<file path="src/rtl/id_ex_stage.sv">
//==========================================================================
// id_ex_stage : ID->EX pipeline register with WB bypass and load-use bubble
// Rev 1.0
//==========================================================================
`default_nettype none

module id_ex_stage #(
   parameter int CTRL_W     = 16,
   parameter int MEM_RD_BIT = 0
) (
   input  logic              clk,
   input  logic              reset,
   input  logic              stall,
   input  logic              flush,
   input  logic              id_valid,
   input  logic [4:0]        id_rs1,
   input  logic [4:0]        id_rs2,
   input  logic [4:0]        id_rd,
   input  logic [31:0]       id_pc,
   input  logic [31:0]       id_imm,
   input  logic [CTRL_W-1:0] id_ctrl,
   output logic [4:0]        rd_reg_1,
   output logic [4:0]        rd_reg_2,
   input  logic [31:0]       rd_data_1,
   input  logic [31:0]       rd_data_2,
   input  logic              wb_wr_en,
   input  logic [4:0]        wb_wr_reg,
   input  logic [31:0]       wb_wr_data,
   output logic              load_use_hazard,
   output logic              ex_valid,
   output logic [4:0]        ex_rs1,
   output logic [4:0]        ex_rs2,
   output logic [4:0]        ex_rd,
   output logic [31:0]       ex_op_a,
   output logic [31:0]       ex_op_b,
   output logic [31:0]       ex_pc,
   output logic [31:0]       ex_imm,
   output logic [CTRL_W-1:0] ex_ctrl
);

   logic              r_valid;
   logic [4:0]        r_rs1;
   logic [4:0]        r_rs2;
   logic [4:0]        r_rd;
   logic [31:0]       r_op_a;
   logic [31:0]       r_op_b;
   logic [31:0]       r_pc;
   logic [31:0]       r_imm;
   logic [CTRL_W-1:0] r_ctrl;

   logic [31:0]       w_op_a;
   logic [31:0]       w_op_b;
   logic              w_hazard;

   assign rd_reg_1 = id_rs1;
   assign rd_reg_2 = id_rs2;

   // The file's write lands on this same edge, so its read data is stale on a match.
   always_comb begin
      w_op_a = rd_data_1;
      if (id_rs1 == 5'd0)
         w_op_a = 32'd0;
      else if (wb_wr_en && (wb_wr_reg == id_rs1))
         w_op_a = wb_wr_data;
   end

   always_comb begin
      w_op_b = rd_data_2;
      if (id_rs2 == 5'd0)
         w_op_b = 32'd0;
      else if (wb_wr_en && (wb_wr_reg == id_rs2))
         w_op_b = wb_wr_data;
   end

   assign w_hazard = r_valid && r_ctrl[MEM_RD_BIT] && (r_rd != 5'd0) && id_valid &&
                     ((r_rd == id_rs1) || (r_rd == id_rs2));

   always_ff @(posedge clk) begin
      if (reset || flush || (!stall && w_hazard)) begin
         r_valid <= 1'b0;
         r_rs1   <= 5'd0;
         r_rs2   <= 5'd0;
         r_rd    <= 5'd0;
         r_op_a  <= 32'd0;
         r_op_b  <= 32'd0;
         r_pc    <= 32'd0;
         r_imm   <= 32'd0;
         r_ctrl  <= '0;
      end else if (!stall) begin
         r_valid <= id_valid;
         r_rs1   <= id_rs1;
         r_rs2   <= id_rs2;
         r_rd    <= id_rd;
         r_op_a  <= w_op_a;
         r_op_b  <= w_op_b;
         r_pc    <= id_pc;
         r_imm   <= id_imm;
         r_ctrl  <= id_ctrl;
      end
   end

   assign load_use_hazard = w_hazard;
   assign ex_valid        = r_valid;
   assign ex_rs1          = r_rs1;
   assign ex_rs2          = r_rs2;
   assign ex_rd           = r_rd;
   assign ex_op_a         = r_op_a;
   assign ex_op_b         = r_op_b;
   assign ex_pc           = r_pc;
   assign ex_imm          = r_imm;
   assign ex_ctrl         = r_ctrl;

endmodule

`default_nettype wire

</file>
<file path="config.mk">
export PLATFORM = asap7
export DESIGN_NAME = id_ex_stage
export DESIGN_NICKNAME = d
export VERILOG_FILES = /design/src/rtl/id_ex_stage.sv
export SDC_FILE = /design/constraint.sdc
export NUM_CORES = 1
export LEC_CHECK = 0
export BUFFER_PORTS_ARGS = -buffer_cell BUFx2_ASAP7_75t_R
export CAP_MARGIN = 20
export CORE_UTILIZATION = 50
export CORNER = BC
export CTS_CLUSTER_SIZE = 28
export DETAILED_ROUTE_END_ITERATION = 10
export HOLD_SLACK_MARGIN = 6.0
export PLACE_DENSITY = 0.82
export SETUP_SLACK_MARGIN = 30.0
export SYNTH_ARGS = -nofsm -noshare
export SYNTH_HDL_FRONTEND = slang
export SYNTH_SLANG_ARGS = --single-unit
export TNS_END_PERCENT = 5
</file>
<file path="constraint.sdc">
# times in ps, capacitances in fF
create_clock -name clk -period 260 [get_ports clk]
set_input_delay 13 -clock clk [delete_from_list [all_inputs] [get_ports clk]]
set_output_delay 13 -clock clk [all_outputs]
set_load 10 [all_outputs]
</file>
## Word-level counts from Yosys, hierarchy flattened

Cells that the tools add are included.

| word-level totals | value |
|---|---|
| bits in registers | 160 |
| input bits | 202 |
| output and inout port bits | 171 |
| logic and storage cells | 31 |

| operators by class | value |
|---|---|
| equality and inequality tests | 4 |
| mux-type cells | 4 |
| reductions and logical operators | 14 |

Operators by type and width:

| cell | count |
|---|---|
| 32-bit two-way mux | 4 |
| 5-bit == test | 4 |
| 5-bit zero test | 2 |
| 1-bit logical AND | 7 |
| 5-bit nonzero test | 1 |
| 1-bit logical OR | 3 |
| 1-bit zero test | 1 |

## Logic depth before layout (Yosys ltp)

Gate-level depths: netlist (run 1).

| logic depth | value |
|---|---|
| depth after elaboration | 6 |
| depth in mapped cells | 7 |
| gate-level depth less buffers | 5 |

## Least setup slack after synthesis (run 1)

Ideal clock, no wire load.

| timing path | value |
|---|---|
| path type | flip-flop to flip-flop |
| start | reg r_rd[2] (netlist: ex_rd[2]) |
| end | reg r_imm[16] (netlist: ex_imm[16]) |
| setup time | 10.1 ps |
| arrival | 254.3 ps |
| required time | 249.9 ps |
| path slack | -4.4 ps |
| stages on the path, launching flop included | 8 |
| buffers on the path | 2 |
| period minus slack after synthesis | 264.4 ps |
| cell sequence | DFFHQNx1 > XNOR2x2 > OR5x1 > AOI21x1 > AOI211x1 > BUFx6f > BUFx6f > OA211x2 |

| between the ends | value |
|---|---|
| cells in the longest elaborated chain, start to end | 6 |
| elaborated cells between the ends (all ways) | 9 |
| those cells by class | eq/ne (2); reduce/logical (7) |

RTL lines:

| what | RTL line | RTL |
|---|---|---|
| from (decl) | 44 | `logic [4:0] r_rd;` |
| from (signal assigned) | 93 | `r_rd <= id_rd;` |
| 5-bit nonzero test | 75 | `assign w_hazard = r_valid && r_ctrl[MEM_RD_BIT] && (r_rd != 5'd0) && id_valid &&` |
| 1-bit logical AND (2 in a row) | 75 |  |
| 1-bit logical AND (*) | 75 |  |
| via load_use_hazard | 29 | `output logic load_use_hazard,` |
| 1-bit logical AND (*) | 79 | `if (reset \|\| flush \|\| (!stall && w_hazard)) begin` |
| 1-bit logical OR (*) | 79 |  |
| to (signal assigned) | 97 | `r_imm <= id_imm;` |
| to (decl) | 48 | `logic [31:0] r_imm;` |

Mark *: on every way through the listed nets, which the timed path passes. The rest lies on a longest branch.
A chain may end at the register's enable or synchronous reset.

## Worst setup path in the final report (run 1)

| timing path | value |
|---|---|
| start | reg r_rd[4] (netlist: ex_rd[4]) |
| end | reg r_imm[28] (netlist: ex_imm[28]) |

| between the ends | value |
|---|---|
| cells in the longest elaborated chain, start to end | 6 |
| elaborated cells between the ends (all ways) | 9 |
| those cells by class | eq/ne (2); reduce/logical (7) |

RTL lines:

| what | RTL line |
|---|---|
| 5-bit nonzero test | 75 |
| 1-bit logical AND (2 in a row) | 75 |
| 1-bit logical AND (*) | 75 |
| 1-bit logical AND (*) | 79 |
| 1-bit logical OR (*) | 79 |

Mark *: on every way between the ends. The rest lies on a longest branch, timed or not.

==> results.sh, run 1 <==
export IMPL_required_ps=320
export IMPL_rsz0062_at_grt="yes"
export IMPL_worst_setup_path_end_kind="flop"
export IMPL_postRouteAntennaNets=0
export IMPL_crit_path_start_kind="flop"
export IMPL_cts_tree="built"
export IMPL_drt_total_wl_um=4200
export IMPL_syn_to_final_growth_pct=56.6
export IMPL_num_antenna_cells=0
export IMPL_hpwl_um=2300
export IMPL_cts_max_path_buffers=2
export IMPL_path_clk_slew_ps=14
export IMPL_final_common_cell="BUFx2"
export IMPL_clock_latency_ps=64
export IMPL_critPathMaxFanout=13
export IMPL_path_class="reg2reg"
export IMPL_seqCellArea_um2=46.7
export IMPL_cts_sinks=160
export IMPL_drv_cap=0
export IMPL_fin_util=0.798
export IMPL_dr_total_vias=12712
export IMPL_fmax_ghz=4.13
export IMPL_finalPower_uw=2630
export IMPL_gp_routability_congestion=0.576
export IMPL_wl_per_cell_um=2.38
export IMPL_wl_m2_um=1200
export IMPL_finalSetupViolations=0
export IMPL_ys_types=18
export IMPL_fillers=797
export IMPL_finalCritPeriodShare=0.932
export IMPL_rows=55
export IMPL_grt_max_degree=161
export IMPL_dr_wl_m3_um=2090
export IMPL_ios=373
export IMPL_ys_warn_count=1
export IMPL_route_detailed_drc=0
export IMPL_hp_class="in2reg"
export IMPL_synthesis_nets=1109
export IMPL_first_iter_violations=417
export IMPL_die_w_um=17.1
export IMPL_grt_use_total=0.148
export IMPL_slew_viol_final=0
export IMPL_outcome="complete, no violations"
export IMPL_vias_per_cell=7.19
export IMPL_final_cell_mix="BUFx2 (786), INVx1 (164), DFFHQNx1 (160)"
export IMPL_finClkSkew_ps=5.13
export IMPL_multi_input_area_um2=52.6
export IMPL_synth_avg_cell_area_um2=0.126
export IMPL_core_area_um2=224
export IMPL_syn_area_um2=114
export IMPL_p_leak_uw=0.116
export IMPL_fin_tns_setup_ps=0
export IMPL_cts_buffers_inserted=17
export IMPL_first_pass_iters=7
export IMPL_die_area_um2=292
export IMPL_worstMarginPinSlew_ps=300
export IMPL_slew_limit_headroom=0.0623
export IMPL_finalHoldViolations=0
export IMPL_die_y_um=17.1
export IMPL_grt_pass1_wl_um=5600
export IMPL_finalCriticalPeriod_ps=242
export IMPL_vdd_drop_max_mv=7.72
export IMPL_fin_hold_ws_ps=7.42
export IMPL_initial_core_util=0.510
export IMPL_grt_overflow=0
export IMPL_htreeDepth=4
export IMPL_m4WireLength_um=655
export IMPL_nNetsFinal=1846
export IMPL_seq_area_frac_synth=0.409
export IMPL_layout_drive_gt1_share=0.683
export IMPL_crit_arrival_ps=302
export IMPL_synth_seq_cells=160
export IMPL_place_port_buffers=372
export IMPL_synthCells=907
export IMPL_first_global_vias=10898
export IMPL_root_buffer="BUFx4"
export IMPL_powerDensity_nw_per_um2=14700
-- critical path, stage by stage, from the launching register on --
cell,delay [ps]
DFFHQNx1,47
XNOR2x2,29
OR5x1,34
AOI21x1,12
AOI211x1,27
BUFx3,26
BUFx4f,18
BUFx12f,15
OA211x2,26
-- registers in the layout, indices dropped and copies added (netlist names) --
| name | count |
|---|---|
| ex_imm | 32 |
| ex_op_a | 32 |
| ex_op_b | 32 |
| ex_pc | 32 |
| ex_ctrl | 16 |
| ex_rd | 5 |
| ex_rs1 | 5 |
| ex_rs2 | 5 |
| ex_valid | 1 |
-- cell type report --
cell class / instances / share of cell area
clock buffers: 18 / 0.0213
clock inverters: 14 / 0.0188
inverters: 165 / 0.0406
multi-input cells: 484 / 0.294
flip-flops and latches: 160 / 0.261
well taps: 110 / 0.0180
repair buffers: 816 / 0.346
-- layer usage --
metal	vias to the layer above	GRT usage
M1	4611	-
M2	6343	0.297
M3	1473	0.292
M4	281	0.0702
M5	2	0.0670
M6	2	0
M7	-	0
-- synthesized netlist by cell type --
library cell | instances | share of area
AO221x1 | 64 | 0.082
AND3x1 | 64 | 0.049
BUFx2 | 87 | 0.056
OR5x1 | 4 | 0.0041
DFFHQNx1 | 160 | 0.41
XNOR2x2 | 18 | 0.025
OA21x2 | 2 | 0.0018
AND2x2 | 68 | 0.052
AOI211x1 | 1 | 0.0015
OA211x2 | 98 | 0.10
BUFx6f | 5 | 0.0064
BUFx3 | 6 | 0.0046
NAND3x1 | 2 | 0.0028
AND5x1 | 65 | 0.066
OR4x2 | 1 | 0.0010
INVx1 | 165 | 0.063
OR2x2 | 96 | 0.074
AOI21x1 | 1 | 0.0010
-- cells by family after synthesis --
logic type | synth area share
flops | 0.409
compound gates | 0.186
xor+xnor | 0.0253
buf+inv | 0.130
simple gates | 0.249
-- power by group --
part	leakage [uW]	internal (uW)	switching (uW)
Clock	0.00525	472	472
Combinational	0.0844	340	366
Sequential	0.0262	969	12.8
-- path summary, 6_finish.rpt --
check                                       startpoint                  endpoint  slack, ps  depth (start not counted)
worst min register to register  ex_rs1[2]$_SDFFE_PP0N_    ex_rs1[2]$_SDFFE_PP0N_         52                          2
worst max-delay path             ex_rd[4]$_SDFFE_PP0N_   ex_imm[28]$_SDFFE_PP0N_         18                          8
worst min-delay path                             reset  ex_op_b[14]$_SDFFE_PP0N_          7                          4
worst max register to register   ex_rd[4]$_SDFFE_PP0N_   ex_imm[28]$_SDFFE_PP0N_         18                          8
-- per-stage QoR --
step           worst slack (ps)  cell area [um^2]  std cells
2_1_floorplan              4.60               114        907
3_3_place_gp               30.0               139       1312
3_5_place_dp               26.4               139       1312
4_1_cts                    28.8               166       1615
5_1_grt                    11.0               179       1767
6_report                   17.8               179       1767
-- timing repair --
item,4_1_cts,5_1_grt
pin swaps,0,8
hold buffers,271,145
setup buffers,0,3
setup endpoints to repair,8,156
hold endpoints to repair,160,93
gates resized for setup,1,12
cloned,0,4
No activity file was read; power rests on OpenSTA's default activity.
==> inputs of run 2 (changes only) <==
- BUFFER_PORTS_ARGS: -buffer_cell BUFx2_ASAP7_75t_R -> default
- CORE_UTILIZATION: 50 -> 63
- DONT_BUFFER_PORTS: default -> 1
- PLACE_DENSITY: 0.82 -> 0.81
==> results.sh, run 2 (synthesis gave the netlist of run 1 again) <==
export IMPL_cp_slowest_stage_delay_ps=50
export IMPL_cts_buffers_inserted=17
export IMPL_htreeDepth=4
export IMPL_dr_wl_m3_um=1910
export IMPL_violations="hold timing"
export IMPL_crit_path_start_kind="flop"
export IMPL_wl_m2_um=945
export IMPL_grt_max_degree=162
export IMPL_rows=49
export IMPL_powerDensity_nw_per_um2=16900
export IMPL_die_y_um=15.5
export IMPL_ios=373
export IMPL_drv_cap=0
export IMPL_multi_input_area_um2=52.6
export IMPL_first_global_vias=8825
export IMPL_final_cell_mix="BUFx2 (428), INVx1 (164), DFFHQNx1 (160)"
export IMPL_num_antenna_cells=0
export IMPL_place_port_buffers=0
export IMPL_fmax_ghz=4.20
export IMPL_cts_tree="built"
export IMPL_die_w_um=15.5
export IMPL_route_detailed_drc=0
export IMPL_finClkSkew_ps=4.46
export IMPL_p_leak_uw=0.0995
export IMPL_worstMarginPinSlew_ps=206
export IMPL_vdd_drop_max_mv=7.27
export IMPL_final_common_cell="BUFx2"
export IMPL_vias_per_cell=8.16
export IMPL_fillers=527
export IMPL_seqCellArea_um2=46.7
export IMPL_finalCriticalPeriod_ps=238
export IMPL_worst_setup_path_end_kind="flop"
export IMPL_initial_core_util=0.644
export IMPL_drt_total_wl_um=3960
export IMPL_m4WireLength_um=780
export IMPL_hp_class="in2reg"
export IMPL_syn_to_final_growth_pct=31.3
export IMPL_grt_pass1_wl_um=4710
export IMPL_root_buffer="BUFx4"
export IMPL_fin_tns_setup_ps=0
export IMPL_finalHoldViolations=51
export IMPL_slew_viol_final=0
export IMPL_first_iter_violations=544
export IMPL_path_clk_slew_ps=15
export IMPL_gp_routability_congestion=0.590
export IMPL_critPathMaxFanout=19
export IMPL_hpwl_um=2060
export IMPL_die_area_um2=239
export IMPL_grt_use_total=0.154
export IMPL_finalSetupViolations=0
export IMPL_slew_limit_headroom=0.356
export IMPL_cts_max_path_buffers=2
export IMPL_clock_latency_ps=63
export IMPL_cp_slowest_cell="DFFHQNx1"
export IMPL_fin_hold_ws_ps=-10.5
export IMPL_worstPathCellList="XNOR2x2, OR5x1, AOI21x1, AOI211x1, BUFx6f, BUFx4f, OA211x2"
export IMPL_finalCritPeriodShare=0.916
export IMPL_crit_arrival_ps=297
export IMPL_required_ps=319
export IMPL_wl_per_cell_um=2.85
export IMPL_postRouteAntennaNets=0
export IMPL_rsz0062_at_grt="yes"
export IMPL_outcome="finished, violations left"
export IMPL_path_class="reg2reg"
export IMPL_first_pass_iters=5
export IMPL_grt_overflow=0
export IMPL_layout_drive_gt1_share=0.594
export IMPL_nNetsFinal=1482
export IMPL_core_area_um2=177
export IMPL_cts_sinks=160
export IMPL_dr_total_vias=11354
run 2: worst max-delay path: cells and delay by family, from the launching register on:
kind | cells | cell delay, ps
AOI/OAI and AO/OA | 3 | 65
DFF | 1 | 50
buffers and inverters | 2 | 49
and+or+nand+nor | 1 | 34
xor gates and xnor gates | 1 | 29
run 2: final timing paths:
kind / from / endpoint / slack [ps] / cells past startpoint
setup / recovery: ex_rd[4]$_SDFFE_PP0N_ / ex_pc[29]$_SDFFE_PP0N_ / 22 / 7
hold / removal: wb_wr_data[1] / ex_op_b[1]$_SDFFE_PP0N_ / -11 / 4
setup reg to reg: ex_rd[4]$_SDFFE_PP0N_ / ex_pc[29]$_SDFFE_PP0N_ / 22 / 7
hold reg to reg: ex_pc[15]$_SDFFE_PP0N_ / ex_pc[15]$_SDFFE_PP0N_ / 88 / 2
run 2: layout make-up:
| type | count | share of cell area |
|---|---|---|
| inverters | 165 | 0.0483 |
| flip-flops and latches | 160 | 0.312 |
| well taps | 98 | 0.0191 |
| repair buffers | 452 | 0.228 |
| clock buffers | 24 | 0.0343 |
| clock inverters | 8 | 0.00769 |
| multi-input cells | 484 | 0.351 |
run 2: what timing repair did:
action	CTS	global route
setup buffers	2	3
gates cloned	2	2
gates resized for setup	6	12
hold endpoints to repair	160	160
endpoints found under the setup margin	52	133
hold buffers	194	233
pin swaps	0	5
run 2: power breakdown:
group,total [uW],switching [uW],internal (uW)
sequential,984,13.5,971
clock,997,413,584
combinational,550,305,244
run 2: through the flow:
| step | setup WS [ps] | instance area [um^2] | total power, uW | std cells | util |
|---|---|---|---|---|---|
| global route | 18.9 | 150 | 2560 | 1391 | 0.845 |
| global placement | 21.0 | 111 | 1380 | 923 | 0.626 |
| CTS | 32.0 | 132 | 2420 | 1153 | 0.744 |
| floorplan | 4.60 | 114 | 1400 | 907 | - |
| detailed placement | 14.8 | 111 | 1390 | 923 | 0.626 |
| finish | 21.9 | 150 | 2530 | 1391 | 0.845 |
run 2: per-layer routing:
metal / part of all wire / vias to the layer above / global-route usage
M2: 0.24 / 5450 / 0.295
M1: - / 3883 / -
M3: 0.48 / 1622 / 0.293
M7: 0 / - / 0
M5: 0.079 / 10 / 0.0769
M4: 0.20 / 389 / 0.0973
M6: 0.0010 / 0 / 0
==> inputs of run 3 (changes only) <==
- ABC_CLOCK_PERIOD_IN_PS: default -> 260
- PLACE_DENSITY: 0.81 -> 0.83
==> results.sh, run 3 (synthesis gave the netlist of run 1 again) <==
export IMPL_outcome="finished, violations left"
export IMPL_violations="hold timing"
export IMPL_hpwl_um=2030
export IMPL_vias_per_cell=8.24
export IMPL_die_y_um=15.5
export IMPL_finalCriticalPeriod_ps=239
export IMPL_finalCritPeriodShare=0.918
export IMPL_ios=373
export IMPL_powerDensity_nw_per_um2=16900
export IMPL_path_clk_slew_ps=15
export IMPL_clock_latency_ps=64
export IMPL_dp_cells=920
export IMPL_first_iter_violations=557
export IMPL_fmax_ghz=4.19
export IMPL_drt_total_wl_um=3980
export IMPL_worstMarginPinSlew_ps=185
export IMPL_crit_path_start_kind="flop"
export IMPL_critPathMaxFanout=45
export IMPL_critPathTopFamily="compound AO/OA/AOI/OAI gates"
export IMPL_finalSetupViolations=0
export IMPL_dr_total_vias=11390
export IMPL_slew_viol_final=0
export IMPL_fillers=535
export IMPL_route_detailed_drc=0
export IMPL_drv_cap=0
export IMPL_fin_hold_ws_ps=-12.9
export IMPL_place_port_buffers=0
export IMPL_fin_tns_setup_ps=0
export IMPL_first_global_vias=8754
export IMPL_fin_cells=1382
export IMPL_p_leak_uw=0.0989
export IMPL_combPwrFrac=0.216
export IMPL_worst_setup_path_end_kind="flop"
export IMPL_gp_routability_congestion=0.590
export IMPL_hp_class="in2reg"
export IMPL_fin_util=0.842
export IMPL_finClkSkew_ps=5.64
export IMPL_die_w_um=15.5
export IMPL_core_area_um2=177
export IMPL_wl_per_cell_um=2.88
export IMPL_nNetsFinal=1473
export IMPL_cp_buffers_inverters=2
export IMPL_clkPwrFrac=0.394
export IMPL_seqPwrFrac=0.389
export IMPL_cts_max_path_buffers=2
export IMPL_die_area_um2=239
export IMPL_power_internal_uw=1790
export IMPL_rsz0062_at_grt="yes"
export IMPL_required_ps=320
export IMPL_cts_buffers_inserted=17
export IMPL_num_antenna_cells=0
export IMPL_finalHoldViolations=95
export IMPL_first_pass_iters=5
export IMPL_cp_slowest_cell="DFFHQNx1"
export IMPL_layout_drive_gt1_share=0.591
export IMPL_root_buffer="BUFx4"
export IMPL_vdd_drop_max_mv=7.00
export IMPL_cp_slowest_stage_delay_ps=49
export IMPL_initial_core_util=0.644
export IMPL_slew_limit_headroom=0.423
export IMPL_syn_to_final_growth_pct=30.8
export IMPL_path_class="reg2reg"
export IMPL_grt_pass1_wl_um=4690
export IMPL_rows=49
export IMPL_cts_sinks=160
export IMPL_cts_tree="built"
export IMPL_crit_arrival_ps=298
export IMPL_htreeDepth=4
export IMPL_worstPathCellList="XNOR2x2, OR5x1, AOI21x1, AOI211x1, BUFx6f, BUFx10, OA211x2"
export IMPL_grt_max_degree=162
export IMPL_grt_use_total=0.154
export IMPL_swShare=0.292
export IMPL_postRouteAntennaNets=0
export IMPL_final_cell_mix="BUFx2 (425), INVx1 (164), DFFHQNx1 (160)"
export IMPL_p_switching_uw=738
export IMPL_grt_overflow=0
export IMPL_final_common_cell="BUFx2"
==> run 3: changes by cell type in the layout (fill, tap and decap cells not counted), moves of 4 or more <==
cell	previous run	this run
INVx3	0	4
AND2x4	0	5
BUFx6f	7	3
AND2x2	68	63
==> run 3: layout make-up <==
class                      instances  area [um^2]  area share
timing repair buffer             443         33.2       0.222
inverter                         165         7.23      0.0485
clock buffer                      22         4.99      0.0334
clock inverter                    10         1.43     0.00958
sequential                       160         46.7       0.313
tap                               98         2.86      0.0192
multi-input combinational        484         52.9       0.354
==> run 3: through the flow <==
stage               area (um^2)  setup WS (ps)  total power [uW]
detailed placement          111           18.2              1380
global route                149           20.3              2560
finish                      149           21.3              2530
CTS                         131           32.0              2410
floorplan                   114           4.60              1400
global placement            111           25.1              1380
==> run 3: worst paths after layout <==
check        depth (start not counted)                        to              startpoint  slack (ps)
min                                  4  ex_op_a[23]$_SDFFE_PP0N_          wb_wr_data[23]         -13
min reg2reg                          2    ex_pc[23]$_SDFFE_PP0N_  ex_pc[23]$_SDFFE_PP0N_          87
max                                  7     ex_rd[0]$_SDFFE_PP0N_   ex_rd[4]$_SDFFE_PP0N_          21
max reg2reg                          7     ex_rd[0]$_SDFFE_PP0N_   ex_rd[4]$_SDFFE_PP0N_          21
==> run 3: power groups by stage <==
stage	Clock, uW	Combinational, uW	Sequential, uW
2_1_floorplan	0	393	1010
3_3_place_gp	0	368	1010
3_5_place_dp	0	371	1010
4_1_cts	982	439	984
5_1_grt	1020	555	985
6_report	997	547	984
==> run 3: tightest hold or removal path, cell delays in order <==
cell and delay (ps):
AND5x1 13, AO221x1 15, BUFx2 12, AND2x2 12
==> run 3: what timing repair did <==
item                                   4_1_cts  5_1_grt
gates resized for setup                      2       15
setup endpoints to repair                   45      144
pin swaps                                    0        8
cloned                                       0        3
setup buffers                                0        3
hold buffers                               192      232
endpoints found under the hold margin      160      160
==> run 3: routing by layer <==
| metal | global-route usage | up-vias | share of wire | wire length [um] |
|---|---|---|---|---|
| M5 | 0.0849 | 2 | 0.082 | 325 |
| M1 | - | 3865 | - | - |
| M6 | 0 | 0 | 0 | 0 |
| M3 | 0.293 | 1677 | 0.48 | 1910 |
| M7 | 0.00142 | - | 0 | 0 |
| M2 | 0.290 | 5475 | 0.24 | 974 |
| M4 | 0.0928 | 371 | 0.19 | 769 |
